`config.mk`:
```
export PLATFORM = ihp-sg13g2
export DESIGN_NAME = layer_compositor
export DESIGN_NICKNAME = d
export VERILOG_FILES = /design/src/rtl/compositor_pkg.sv /design/src/rtl/pair_hit_tracker.sv /design/src/rtl/layer_compositor.sv
export SDC_FILE = /design/constraint.sdc
export NUM_CORES = 1
export LEC_CHECK = 0
export BUFFER_PORTS_ARGS = -buffer_cell sg13g2_buf_2
export CAP_MARGIN = 20
export CORE_UTILIZATION = 45
export CTS_CLUSTER_DIAMETER = 80
export CTS_CLUSTER_SIZE = 5
export DETAILED_ROUTE_END_ITERATION = 7
export PLACE_DENSITY = 0.77
export SYNTH_ARGS = -nofsm -noshare
export SYNTH_HDL_FRONTEND = slang
export SYNTH_SLANG_ARGS = --single-unit
```
`constraint.sdc`:
```
create_clock -name clk -period 0.8 [get_ports clk]
set_input_delay 0.08 -clock clk [delete_from_list [all_inputs] [get_ports clk]]
set_output_delay 0.08 -clock clk [all_outputs]
set_load 0.01 [all_outputs]
```
`src/rtl/compositor_pkg.sv`:
```
// Shared constants and pair-index helpers for the layer compositor and its drawers.
package compositor_pkg;

    localparam int MAX_LAYERS = 8;
    localparam logic [7:0] TRANSPARENT_ENCODING = 8'hFF;

    // Lexicographic index of pair (i,j), i<j, among n layers.
    function automatic int pair_idx(input int i, input int j, input int n);
        return i * n - (i * (i + 1)) / 2 + (j - i - 1);
    endfunction

    function automatic int num_pairs(input int n);
        return n * (n - 1) / 2;
    endfunction

endpackage

```
`src/rtl/pair_hit_tracker.sv`:
```
// Per-pair frame accumulator: one-shot first-overlap event and published frame hit flag.
module pair_hit_tracker (
    input  logic clk,
    input  logic resetN,
    input  logic ov,
    input  logic startOfFrame,
    output logic hitEvent,
    output logic pairHit
);

    logic r_acc;
    logic r_hit;
    logic r_pair;

    // The startOfFrame pixel belongs to the new frame, so it seeds acc rather than ORing into it.
    always_ff @(posedge clk or negedge resetN) begin
        if (!resetN) begin
            r_acc  <= 1'b0;
            r_hit  <= 1'b0;
            r_pair <= 1'b0;
        end else if (startOfFrame) begin
            r_pair <= r_acc;
            r_acc  <= ov;
            r_hit  <= ov;
        end else begin
            r_acc  <= r_acc | ov;
            r_hit  <= ov & ~r_acc;
        end
    end

    assign hitEvent = r_hit;
    assign pairHit  = r_pair;

endmodule

```
`src/rtl/layer_compositor.sv`:
```
// Fixed-priority pixel compositor with per-pair overlap tracking across frames.
module layer_compositor
    import compositor_pkg::*;
#(
    parameter int NUM_LAYERS = 4,
    parameter int NUM_PAIRS  = num_pairs(NUM_LAYERS)
) (
    input  logic                       clk,
    input  logic                       resetN,
    input  logic [NUM_LAYERS-1:0]      drawReq,
    input  logic [NUM_LAYERS-1:0][7:0] layerRGB,
    input  logic [7:0]                 backgroundRGB,
    input  logic                       startOfFrame,
    output logic [7:0]                 RGBOut,
    output logic [NUM_PAIRS-1:0]       hitEvent,
    output logic [NUM_PAIRS-1:0]       pairHit,
    output logic                       anyHit
);

    logic [NUM_LAYERS-1:0] w_grant;
    logic [7:0]            w_rgb;
    logic [7:0]            r_rgb;
    logic [NUM_PAIRS-1:0]  w_hit;
    logic [NUM_PAIRS-1:0]  w_pair;

    // One-hot grant to the lowest requesting index keeps the mux free of a long chain.
    genvar k;
    generate
        for (k = 0; k < NUM_LAYERS; k++) begin : g_grant
            if (k == 0) begin : g_first
                assign w_grant[k] = drawReq[k];
            end else begin : g_rest
                assign w_grant[k] = drawReq[k] & ~(|drawReq[k-1:0]);
            end
        end
    endgenerate

    always_comb begin
        w_rgb = '0;
        for (int n = 0; n < NUM_LAYERS; n++) begin
            w_rgb = w_rgb | ({8{w_grant[n]}} & layerRGB[n]);
        end
        if (!(|drawReq)) w_rgb = backgroundRGB;
    end

    always_ff @(posedge clk or negedge resetN) begin
        if (!resetN) r_rgb <= 8'h00;
        else         r_rgb <= w_rgb;
    end

    genvar i, j;
    generate
        for (i = 0; i < NUM_LAYERS; i++) begin : g_row
            for (j = i + 1; j < NUM_LAYERS; j++) begin : g_col
                localparam int P = pair_idx(i, j, NUM_LAYERS);
                pair_hit_tracker u_trk (
                    .clk          (clk),
                    .resetN       (resetN),
                    .ov           (drawReq[i] & drawReq[j]),
                    .startOfFrame (startOfFrame),
                    .hitEvent     (w_hit[P]),
                    .pairHit      (w_pair[P])
                );
            end
        end
    endgenerate

    assign RGBOut   = r_rgb;
    assign hitEvent = w_hit;
    assign pairHit  = w_pair;
    // pairHit is the registered copy of acc, so its OR updates on the same edge.
    assign anyHit   = |w_pair;

endmodule
```
; After elaboration in Yosys (flattened, before gate mapping)
; Index checks and enable logic that the tools add are counted.
[totals]
reg_bits = 26
latch_bits = 0
ram_bits = 0
romBits = 0
inputBits = 47
out_inout_bits = 21
elab_cells = 73
n_memories = 0
[op_classes]
n_addsub = 0
multipliers = 0
n_div = 0
n_lt_le_gt_ge = 0
n_eq_ne = 0
n_shift = 0
n_mux = 13
n_bitwise = 37
n_reduce_logical = 4
[op_table]
columns = operator, n
row1 = AND 8 bit, 4
row2 = bitwise OR 8 bit, 3
row3 = AND 1 bit, 15
row4 = two-way mux 1 bit, 12
row5 = inverter 1 bit, 9
row6 = two-way mux 8 bit, 1
row7 = bitwise OR 1 bit, 6
row8 = OR reduction 6 bit, 1
row9 = OR reduction 4 bit, 1
row10 = OR reduction 3 bit, 1
row11 = OR reduction 2 bit, 1

; Depth between registers and ports, before layout
; Gate-level depths: netlist of run 1.
[depth]
depth_word = 7
ltp_mapped = 4

; Hierarchy
; From an unflattened synthesis of run 1, not the netlist that was laid out.
[hier_totals]
hier_cells = 123
area_unflattened_um2 = 2293.4
[modules_own_cells]
columns = mod, n_inst, cells_each, area_per_inst_um2, seq_area_each_um2
row1 = pair_hit_tracker, 6, 7, 194.1, 147.0
row2 = layer_compositor, 1, 81, 1128.6, 391.9

; Least setup slack after synthesis of run 1
; No wires, ideal clock.
[synth_path]
kind = input to register
from = input drawReq[0]
to = register r_rgb[6] (netlist: RGBOut[6])
setup_ns = 0.119
arrival_ns = 0.478
required_time_ns = 0.681
path_slack_ns = 0.203
path_stages = 4
path_cell_list = buf_8 > nor3_2 > nand3_1 > nand3_1
[synth_between]
elab_chain_len = 7
word_cells_on_any_way = 17
classes_between = mux: 1 / bitwise: 13 / reduce/logical: 3
[synth_rtl]
columns = item, line_no
row1 = start: declaration, layer_compositor.sv:10  ; input logic [NUM_LAYERS-1:0] drawReq,
row2 = inverter 1 bit / OR reduction 2 bit (equally long branches), layer_compositor.sv:33  ; assign w_grant[k] = drawReq[k] & ~(|drawReq[k-1:0]);
row3 = AND 1 bit / inverter 1 bit (equally long branches), layer_compositor.sv:33
row4 = AND 8 bit / AND 1 bit (equally long branches), "layer_compositor.sv:41, layer_compositor.sv:33"
row5 = bitwise OR 8 bit / AND 8 bit (equally long branches), layer_compositor.sv:41  ; w_rgb = w_rgb | ({8{w_grant[n]}} & layerRGB[n]);
row6 = bitwise OR 8 bit (2 in series), layer_compositor.sv:41
row7 = two-way mux 8 bit *, layer_compositor.sv:43  ; if (!(|drawReq)) w_rgb = backgroundRGB;
row8 = named net w_rgb[6], layer_compositor.sv:21  ; logic [7:0] w_rgb;
row9 = end signal: assignment, layer_compositor.sv:48  ; else r_rgb <= w_rgb;
row10 = end: declaration, layer_compositor.sv:22  ; logic [7:0] r_rgb;
; The timed path passes the listed nets; every way through them passes the cells marked *.
; A chain may end at the register's enable or synchronous reset.

; Worst setup path after layout of run 1
[layout_path]
from = register g_row[0].g_col[3].u_trk.r_pair
to = output anyHit
[layout_between]
elab_chain_len = 1
[layout_rtl]
columns = item, line_no
row1 = start: declaration, pair_hit_tracker.sv:13  ; logic r_pair;
row2 = start signal: assignment, pair_hit_tracker.sv:22  ; r_pair <= r_acc;
row3 = OR reduction 6 bit, layer_compositor.sv:72  ; assign anyHit = |w_pair;
row4 = end: declaration, layer_compositor.sv:17  ; output logic anyHit
; Every way passes these cells.

==> results of run 1 <==
[layout make-up]
class,count,share of cell area (%)
Clock buffer,5,2.372
Multi-Input combinational cell,85,29.00
Sequential cell,26,41.81
Inverter,7,1.246
Clock inverter,2,0.3559
Timing Repair Buffer,82,25.21
[cells by family (layout without fill, tap and decap cells)]
family | Yosys count | count (layout) | share of synthesized area (%)
AOI/OAI and AO/OA | 28 | 28 | 11.97
buffers and inverters | 26 | 96 | 9.056
DFF | 26 | 26 | 53.88
muxes | 6 | 6 | 4.605
and+or+nand+nor | 51 | 51 | 20.49
[metal layers]
layer | vias up | part of all wire (%) | GRT usage [%]
Metal2 | 518 | 49 | 15.84
Metal1 | 617 | - | -
Metal5 | - | 0 | 0
Metal4 | 0 | 1.5 | 0
Metal3 | 19 | 49 | 11.26
[power by group]
| group | switching [mW] | internal (mW) |
|---|---|---|
| combinational | 0.170 | 0.210 |
| sequential | 0.0413 | 1.88 |
| clock | 0.256 | 0.238 |
| total | 0.468 | 2.33 |
[worst paths after layout]
path / from / to
worst max-delay path: g_row[0].g_col[3].u_trk.pairHit / anyHit
worst min-delay path: layerRGB[28] / RGBOut[4]
worst max register to register: g_row[0].g_col[3].u_trk.pairHit / g_row[0].g_col[3].u_trk.pairHit
worst min register to register: g_row[0].g_col[2].u_trk.r_acc / g_row[0].g_col[2].u_trk.hitEvent
max in group asynchronous: resetN / RGBOut[0]
min in group asynchronous: resetN / g_row[0].g_col[1].u_trk.pairHit
[placed cells by master, fill, tap and decap left out, drive strengths merged]
cell type,Yosys,layout
a21oi,14,14
o21ai,6,6
nand2,15,15
nor2,1,1
nor4,2,2
nor2b,8,8
dfrbpq,26,26
mux2,6,6
nand3b,8,8
nand3,16,16
nor3,1,1
buf,19,87
inv,7,9
a21o,8,8
[flip-flops by register name (all words and copies together), names as in the netlist]
name and cells:
RGBOut 8, g_row.g_col.u_trk.hitEvent 6, g_row.g_col.u_trk.pairHit 6, g_row.g_col.u_trk.r_acc 6
[worst max-delay path, cell delays in order, from the launching register on]
cell	delay [ns]
dfrbpq_2	0.20
nor4_2	0.14
nand2_1	0.07
buf_2	0.09
[what timing repair did]
item / CTS / global route
setup buffers: 0 / 2
hold buffers: 0 / 0
pin swaps: 0 / 2
endpoints found under the hold margin: 0 / 0
resized for setup: 1 / 3
endpoints found under the setup margin: 1 / 1
[through the flow]
step                      instance area, sq um  hold WS [ns]  util (%)  instances  power [mW]
after floorplan                           2364        0.1770         -        137       2.109
after global placement                    2945        0.2624     60.11        198       2.291
after global routing                      3059       0.05924     62.44        207       2.895
final                                     3059       0.07069     62.44        207       2.793
after detailed placement                  2945        0.2703     60.11        198       2.308
after CTS                                 3039       0.06275     62.04        205       2.802
==> flow_summary_export.csv, run 1 <==
group,metric,value,unit
routing,avgRoutedWirePerCell,26.03,um
clocking,clkSinkCount,26,
layout,fillers,252,
timing,post-route-period-util,95.40,%
worst_setup_path,path_class,"reg -> out",
job,maxCapViolations,0,
floorplanning,die_area,0.01155,sq mm
layout,nets,254,
floorplanning,chipHeight,107.5,um
clocking,cts-buffers-inserted,5,
yosys,synth.most_common_cell,"dfrbpq_1",
global_route,grt_pass1_vias,1266,
routing,drt_iter0_markers,56,
power_and_ir_drop,power_density,913.1,mW/mm^2
timing,drv_fanout,0,
worst_setup_path,r2r_cells,2,
yosys,yosysSeqAreaShare,53.88,%
yosys,synth_commonest_cells,"26 x dfrbpq_1, 16 x nand3_1, 15 x nand2_1",
routing,metal4_length,80,um
floorplanning,start_util,48.26,%
timing,fin_skew,0.001313,ns
worst_hold_path,hp-class,"in -> reg",
placed_design,post-place-ws,0.04099,ns
power_and_ir_drop,ir_drop,2.877,mV
timing,finalMaxSlewViolations,0,
global_route,grt_usage,6.645,%
yosys,post-synth-top-area-cell,"dfrbpq_1",
yosys,synthesis.nets,184,
floorplanning,die_w,107.5,um
clocking,clockBufferDepth,2,
worst_setup_path,worstPathArrival,0.68,ns
timing,setup_viol,0,
routing,wl,5.389,mm
layout,diodes,0,
timing,tightest_slew,0.2579,ns
worst_setup_path,r2r_slack,0.31,ns
routing,metal3_length,2.663,mm
routing,antenna_left,0,
global_route,grt_max_degree,9,
yosys,ys_types,17,
routing,via_per_inst,5.575,
routing,vias,1154,
yosys,syn_area,0.002364,sq mm
layout,syn_to_final_growth,29.39,%
yosys,syn-instance-count,137,
timing,tns,0,ns
routing,firstDrtPassIters,4,
placed_design,globalplace.congestion,0.6072,
clocking,clock_latency,0.19,ns
floorplanning,core.rowCount,18,
routing,wl_metal2,2.645,mm
routing,drc,0,
global_route,grt_first_pass_wirelength,8.208,mm
placed_design,port_buffers,67,
timing,rsz0062_at_grt,"yes",
timing,max_freq,1310,MHz
placed_design,place_hpwl,4.518,mm
floorplanning,taps,0,
floorplanning,core_region_area,0.004899,sq mm
worst_setup_path,cp-end-kind,"primary output",
timing,period_needed,0.7632,ns
yosys,ys_ff_latch,26,
floorplanning,io_pins,68,
clocking,cts_tree,"built",
timing,fin_ws,0.03681,ns
clocking,clkTransAtPathRegs,0.05,ns
layout,final-seq-area,0.001279,sq mm
clocking,cts-root-buf,"buf_4",
yosys,synthTopCellsByArea,"dfrbpq_1 54%, nand3_1 6.1%, a21oi_1 5.4%",
worst_setup_path,crit_path_max_fanout,3,
yosys,synth_top_cell_area_share,53.88,%
layout,drive_above_1_share,40.58,%
timing,hold_viol,0,
worst_hold_path,hold_depth,3,
power_and_ir_drop,p_leak,135.3,nW
global_route,antenna_found_initial,0,
yosys,yosys_warnings,1,
timing,slew_headroom,89.71,%
clocking,h-tree-depth,2,
yosys,ys.flop_type,"dfrbpq_1",
status,outcome,"completed",
worst_setup_path,startpoint_type,"flop",
worst_setup_path,crit_required,0.72,ns
global_route,grt_overflow,0,
layout,multi_input_area,887.2,sq um
yosys,avgSynthCellArea,17.26,sq um
Note: power is estimated with default switching activity, not from simulation.
==> run 2: changes to the inputs <==
BUFFER_PORTS_ARGS = -buffer_cell sg13g2_buf_4   (was -buffer_cell sg13g2_buf_2)
==> run 2 against run 1 <==
  * Clock power down 1%
  * Largest cell class unchanged
  * Die area unchanged
  * Critical path type unchanged
  * First-iteration DRC count down 13%
  * Global-route usage about the same
  * Total power up 2.8%
  * Cell count up 0.97%
  * Non-clock buffer count up 2
==> flow_summary_export.csv, run 2 (synthesis results as in run 1) <==
group,metric,value,unit
worst_hold_path,min_from,"startOfFrame",
timing,tightest_slew,0.2619,ns
routing,metal3_length,2.680,mm
global_route,grt_first_pass_wirelength,8.179,mm
layout,diodes,0,
timing,holdWs,0.07032,ns
worst_setup_path,crit_path_max_fanout,3,
layout,utilization,69.44,%
floorplanning,core.rowCount,18,
layout,final-seq-area,0.001279,sq mm
layout,multi_input_area,887.2,sq um
worst_setup_path,r2r-start,"g_row[1].g_col[2].u_trk.pairHit",
power_and_ir_drop,power_density,843.9,mW/mm^2
layout,drive_above_1_share,40.67,%
layout,fillers,241,
placed_design,globalplace.congestion,0.6034,
worst_hold_path,hp-class,"in -> reg",
layout,layout_commonest_cell,"buf_4",
floorplanning,io_pins,68,
worst_setup_path,rr_endpoint,"g_row[1].g_col[2].u_trk.pairHit",
timing,hold_viol,0,
power_and_ir_drop,p_leak,120.6,nW
timing,period_needed,0.7595,ns
layout,instances_no_fill,209,
worst_setup_path,r2r_slack,0.31,ns
worst_setup_path,r2r_cells,2,
clocking,clock_latency,0.19,ns
timing,fin_skew,0.002087,ns
power_and_ir_drop,ir_drop,5.388,mV
routing,antenna_left,0,
routing,firstDrtPassIters,4,
job,maxCapViolations,0,
layout,post-route-cell-area,0.003402,sq mm
timing,finalMaxSlewViolations,0,
timing,max_freq,1317,MHz
layout,nets,256,
worst_setup_path,startpoint_type,"flop",
timing,rsz0062_at_grt,"yes",
routing,metal4_length,87,um
placed_design,dp.cells,199,
clocking,cts-buffers-inserted,5,
floorplanning,die_w,107.5,um
timing,slew_headroom,89.55,%
placed_design,placed_area,0.003280,sq mm
timing,post-route-period-util,94.94,%
routing,top_layer,"Metal4",
worst_hold_path,hold_path_end,"g_row[0].g_col[2].u_trk.r_acc",
timing,drv_fanout,0,
global_route,grt_max_degree,9,
worst_setup_path,path_class,"reg -> out",
clocking,cts-root-buf,"buf_4",
global_route,grt_usage,6.627,%
worst_hold_path,hold_depth,2,
clocking,h-tree-depth,2,
routing,wl_metal2,2.526,mm
timing,setup_viol,0,
floorplanning,core_region_area,0.004899,sq mm
routing,avgRoutedWirePerCell,25.33,um
global_route,grt_overflow,0,
floorplanning,start_util,48.26,%
worst_setup_path,crit_required,0.72,ns
clocking,clkSinkCount,26,
floorplanning,taps,0,
worst_setup_path,worstPathArrival,0.68,ns
worst_setup_path,cp-end-kind,"primary output",
layout,syn_to_final_growth,43.90,%
layout,largest_reg_flops,8,
routing,vias,1141,
routing,drc,0,
global_route,antenna_found_initial,0,
placed_design,place_hpwl,4.537,mm
status,outcome,"completed",
floorplanning,chipHeight,107.5,um
routing,drt_iter0_markers,49,
floorplanning,die_area,0.01155,sq mm
global_route,grt_pass1_vias,1236,
clocking,cts_tree,"built",
clocking,clkTransAtPathRegs,0.04,ns
placed_design,port_buffers,67,
clocking,clockBufferDepth,2,
clocking,ctsHoldBuffers,0,
routing,wl,5.294,mm
layout,mostFrequentLayoutCells,"73 x buf_4, 23 x dfrbpq_1, 16 x nand3_1",
routing,via_per_inst,5.459,
timing,tns,0,ns
==> run 2: changes by cell type in the layout (fill, tap and decap cells not counted), sizes merged <==
cell  previous run  this run
buf             87        89
==> run 2: area by class of cell <==
cell class	count	share of cell area, %
Clock buffer	5	2.133
Clock inverter	2	0.3200
Inverter	7	1.120
Multi-Input combinational cell	85	26.08
Sequential cell	26	37.60
Timing Repair Buffer	84	32.75
==> run 2: worst max-delay path, cell delays in order (launching register included) <==
cell	delay (ns)
dfrbpq_2	0.20
nor4_2	0.14
nand2_1	0.07
buf_4	0.09
==> run 2: worst max-delay path by stage <==
stage / start / to / slack [ns] / cells after the start
after floorplan: drawReq[0] / RGBOut[6] / 0.20 / 4
after global placement: drawReq[2] / RGBOut[3] / 0.12 / 5
after detailed placement: drawReq[1] / RGBOut[0] / 0.10 / 4
after CTS: g_row[2].g_col[3].u_trk.pairHit / anyHit / 0.003 / 3
after global routing: g_row[2].g_col[3].u_trk.pairHit / anyHit / -0.02 / 3
final: g_row[2].g_col[3].u_trk.pairHit / anyHit / 0.04 / 3
==> run 2: per-layer routing <==
layer   track usage [%]  vias to the layer above
Metal1                -                      623
Metal2            15.33                      495
Metal3            11.58                       23
Metal4                0                        0
Metal5                0                        -
==> run 2: through the flow <==
step                      power, mW  setup WS, ns
after floorplan               2.109        0.2027
after global placement        2.378        0.1247
after detailed placement      2.390        0.1012
after CTS                     2.884      0.002980
after global routing          2.988      -0.01858
final                         2.871       0.04051
==> run 2: power breakdown <==
group	switching (mW)	total [mW]	internal [mW]
Combinational	0.170	0.463	0.293
Sequential	0.0428	1.92	1.88
Clock	0.249	0.487	0.238
Total	0.462	2.87	2.41
==> run 2: repair_timing <==
item | CTS | global route
setup buffers | 0 | 3
pin swaps | 0 | 2
gates cloned | 0 | 0
resized for setup | 2 | 2
endpoints found under the setup margin | 1 | 1
==> run 3: changes to the inputs <==
CORE_MARGIN = 30   (was default)
==> run 3 against run 2 <==
  * Die area up 52%
  * Design area up 0.27%
  * Cell count up 0.96%
  * Largest power group unchanged
  * Highest routed layer unchanged
==> flow_summary_export.csv, run 3 (synthesis results as in run 1) <==
group,metric,value,unit
status,outcome,"completed",
global_route,grt_overflow,0,
placed_design,place_hpwl,5.378,mm
worst_setup_path,crit_path_max_fanout,3,
routing,wl_metal2,2.868,mm
layout,drive_above_1_share,40.28,%
placed_design,globalplace.congestion,0.5698,
power_and_ir_drop,power_density,847.5,mW/mm^2
layout,fillers,260,
timing,slew_headroom,89.65,%
routing,antenna_left,0,
floorplanning,core.rowCount,19,
worst_setup_path,r2r_cells,2,
layout,post-route-cell-area,0.003411,sq mm
clocking,cts-buffers-inserted,5,
clocking,clkSinkCount,26,
power_and_ir_drop,ir_drop,3.481,mV
worst_setup_path,worstPathArrival,0.68,ns
layout,nets,258,
timing,fin_ws,0.03706,ns
worst_setup_path,cp_top_family,"simple AND/OR/NAND/NOR gates",
global_route,antenna_found_initial,0,
timing,drv_fanout,0,
worst_setup_path,crit_required,0.72,ns
worst_setup_path,startpoint_type,"flop",
routing,wl,6.199,mm
clocking,clkTransAtPathRegs,0.05,ns
placed_design,placed_area,0.003282,sq mm
clocking,cts-root-buf,"buf_4",
routing,vias,1117,
placed_design,post-place-ws,0.08796,ns
floorplanning,core_region_area,0.005171,sq mm
worst_setup_path,crit_slowest_cell,"dfrbpq_2",
timing,fin_skew,0.002772,ns
power_and_ir_drop,p_leak,135.2,nW
worst_setup_path,cp-end-kind,"primary output",
worst_setup_path,cp-startpoint,"g_row[2].g_col[3].u_trk.pairHit",
timing,setup_viol,0,
floorplanning,die_w,132.5,um
worst_setup_path,cp_num_buf_inv,1,
timing,max_freq,1311,MHz
timing,post-route-period-util,95.37,%
clocking,clockBufferDepth,2,
timing,hold_viol,0,
worst_setup_path,r2r-start,"g_row[0].g_col[3].u_trk.pairHit",
worst_setup_path,worstPathCellList,"nor4_2 -> nand2_1 -> buf_4",
layout,diodes,0,
routing,metal4_length,30,um
global_route,grt_first_pass_wirelength,9.288,mm
routing,avgRoutedWirePerCell,29.38,um
routing,via_per_inst,5.294,
timing,rsz0062_at_grt,"yes",
routing,top_layer,"Metal4",
layout,syn_to_final_growth,44.28,%
placed_design,dp.cells,200,
routing,drt_iter0_markers,36,
layout,utilization,65.96,%
worst_setup_path,path_depth,3,
placed_design,port_buffers,67,
worst_setup_path,r2r_slack,0.32,ns
clocking,clock_latency,0.19,ns
job,maxCapViolations,0,
timing,tns,0,ns
floorplanning,die_area,0.01755,sq mm
timing,tightest_slew,0.2596,ns
worst_setup_path,rr_endpoint,"g_row[0].g_col[3].u_trk.pairHit",
worst_setup_path,crit_end,"anyHit",
layout,instances_no_fill,211,
layout,layout_commonest_cell,"buf_4",
floorplanning,chipHeight,132.5,um
clocking,h-tree-depth,2,
worst_hold_path,hp-class,"in -> reg",
clocking,cts_tree,"built",
layout,largest_reg_flops,8,
global_route,grt_pass1_vias,1295,
routing,drc,0,
worst_setup_path,path_class,"reg -> out",
floorplanning,taps,0,
layout,mostFrequentLayoutCells,"72 x buf_4, 23 x dfrbpq_1, 16 x nand3_1",
routing,firstDrtPassIters,4,
global_route,grt_usage,4.890,%
timing,finalMaxSlewViolations,0,
timing,period_needed,0.7629,ns
routing,metal3_length,3.300,mm
floorplanning,io_pins,68,
global_route,grt_max_degree,9,
floorplanning,start_util,45.72,%
worst_setup_path,slowest_delay,0.19,ns
==> run 3: changes by cell type in the layout (fill, tap and decap cells not counted), sizes merged <==
cell,previous run,this run
buf,89,91
==> run 3: worst min path at each step <==
stage,startpoint,end,slack (ns),cells past startpoint
6_report,layerRGB[25],RGBOut[1],0.07,3
5_1_grt,layerRGB[27],RGBOut[3],0.06,3
4_1_cts,layerRGB[29],RGBOut[5],0.07,3
3_5_place_dp,layerRGB[29],RGBOut[5],0.27,3
3_3_place_gp,layerRGB[28],RGBOut[4],0.26,3
2_1_floorplan,resetN,RGBOut[0],0.18,0
==> run 3: final cells by class <==
| class | instances | area [sq um] | area share, % |
|---|---|---|---|
| inverter | 7 | 38.10 | 1.117 |
| sequential | 26 | 1279 | 37.50 |
| multi-input combinational | 85 | 887.2 | 26.01 |
| timing repair buffer | 86 | 1123 | 32.93 |
| clock inverter | 2 | 10.89 | 0.3191 |
| clock buffer | 5 | 72.58 | 2.128 |
==> run 3: report_power, final <==
group / switching, mW / internal [mW]
Combinational: 0.177 / 0.295
Sequential: 0.0445 / 1.88
Clock: 0.259 / 0.238
==> run 3: repair_timing <==
item,CTS,global route
hold endpoints to repair,0,0
resized for setup,1,3
pin swaps,0,1
hold buffers,0,0
setup buffers,0,4
endpoints found under the setup margin,1,1
==> run 3: routing by layer <==
layer   vias to the layer above  GRT usage, %
Metal2                      479         10.15
Metal4                        0       0.02616
Metal1                      630             -
Metal3                        8         9.413
Metal5                        -             0
==> run 3: worst min-delay path, cell delays in order <==
cell,delay [ns]
buf_4,0.06
nand3_1,0.03
nand3_1,0.05
==> run 3: metrics by stage <==
stage	power, mW	hold WS, ns
after CTS	2.904	0.06530
final	2.891	0.06801
after global placement	2.385	0.2644
after floorplan	2.109	0.1770
after detailed placement	2.402	0.2708
after global routing	2.997	0.05790
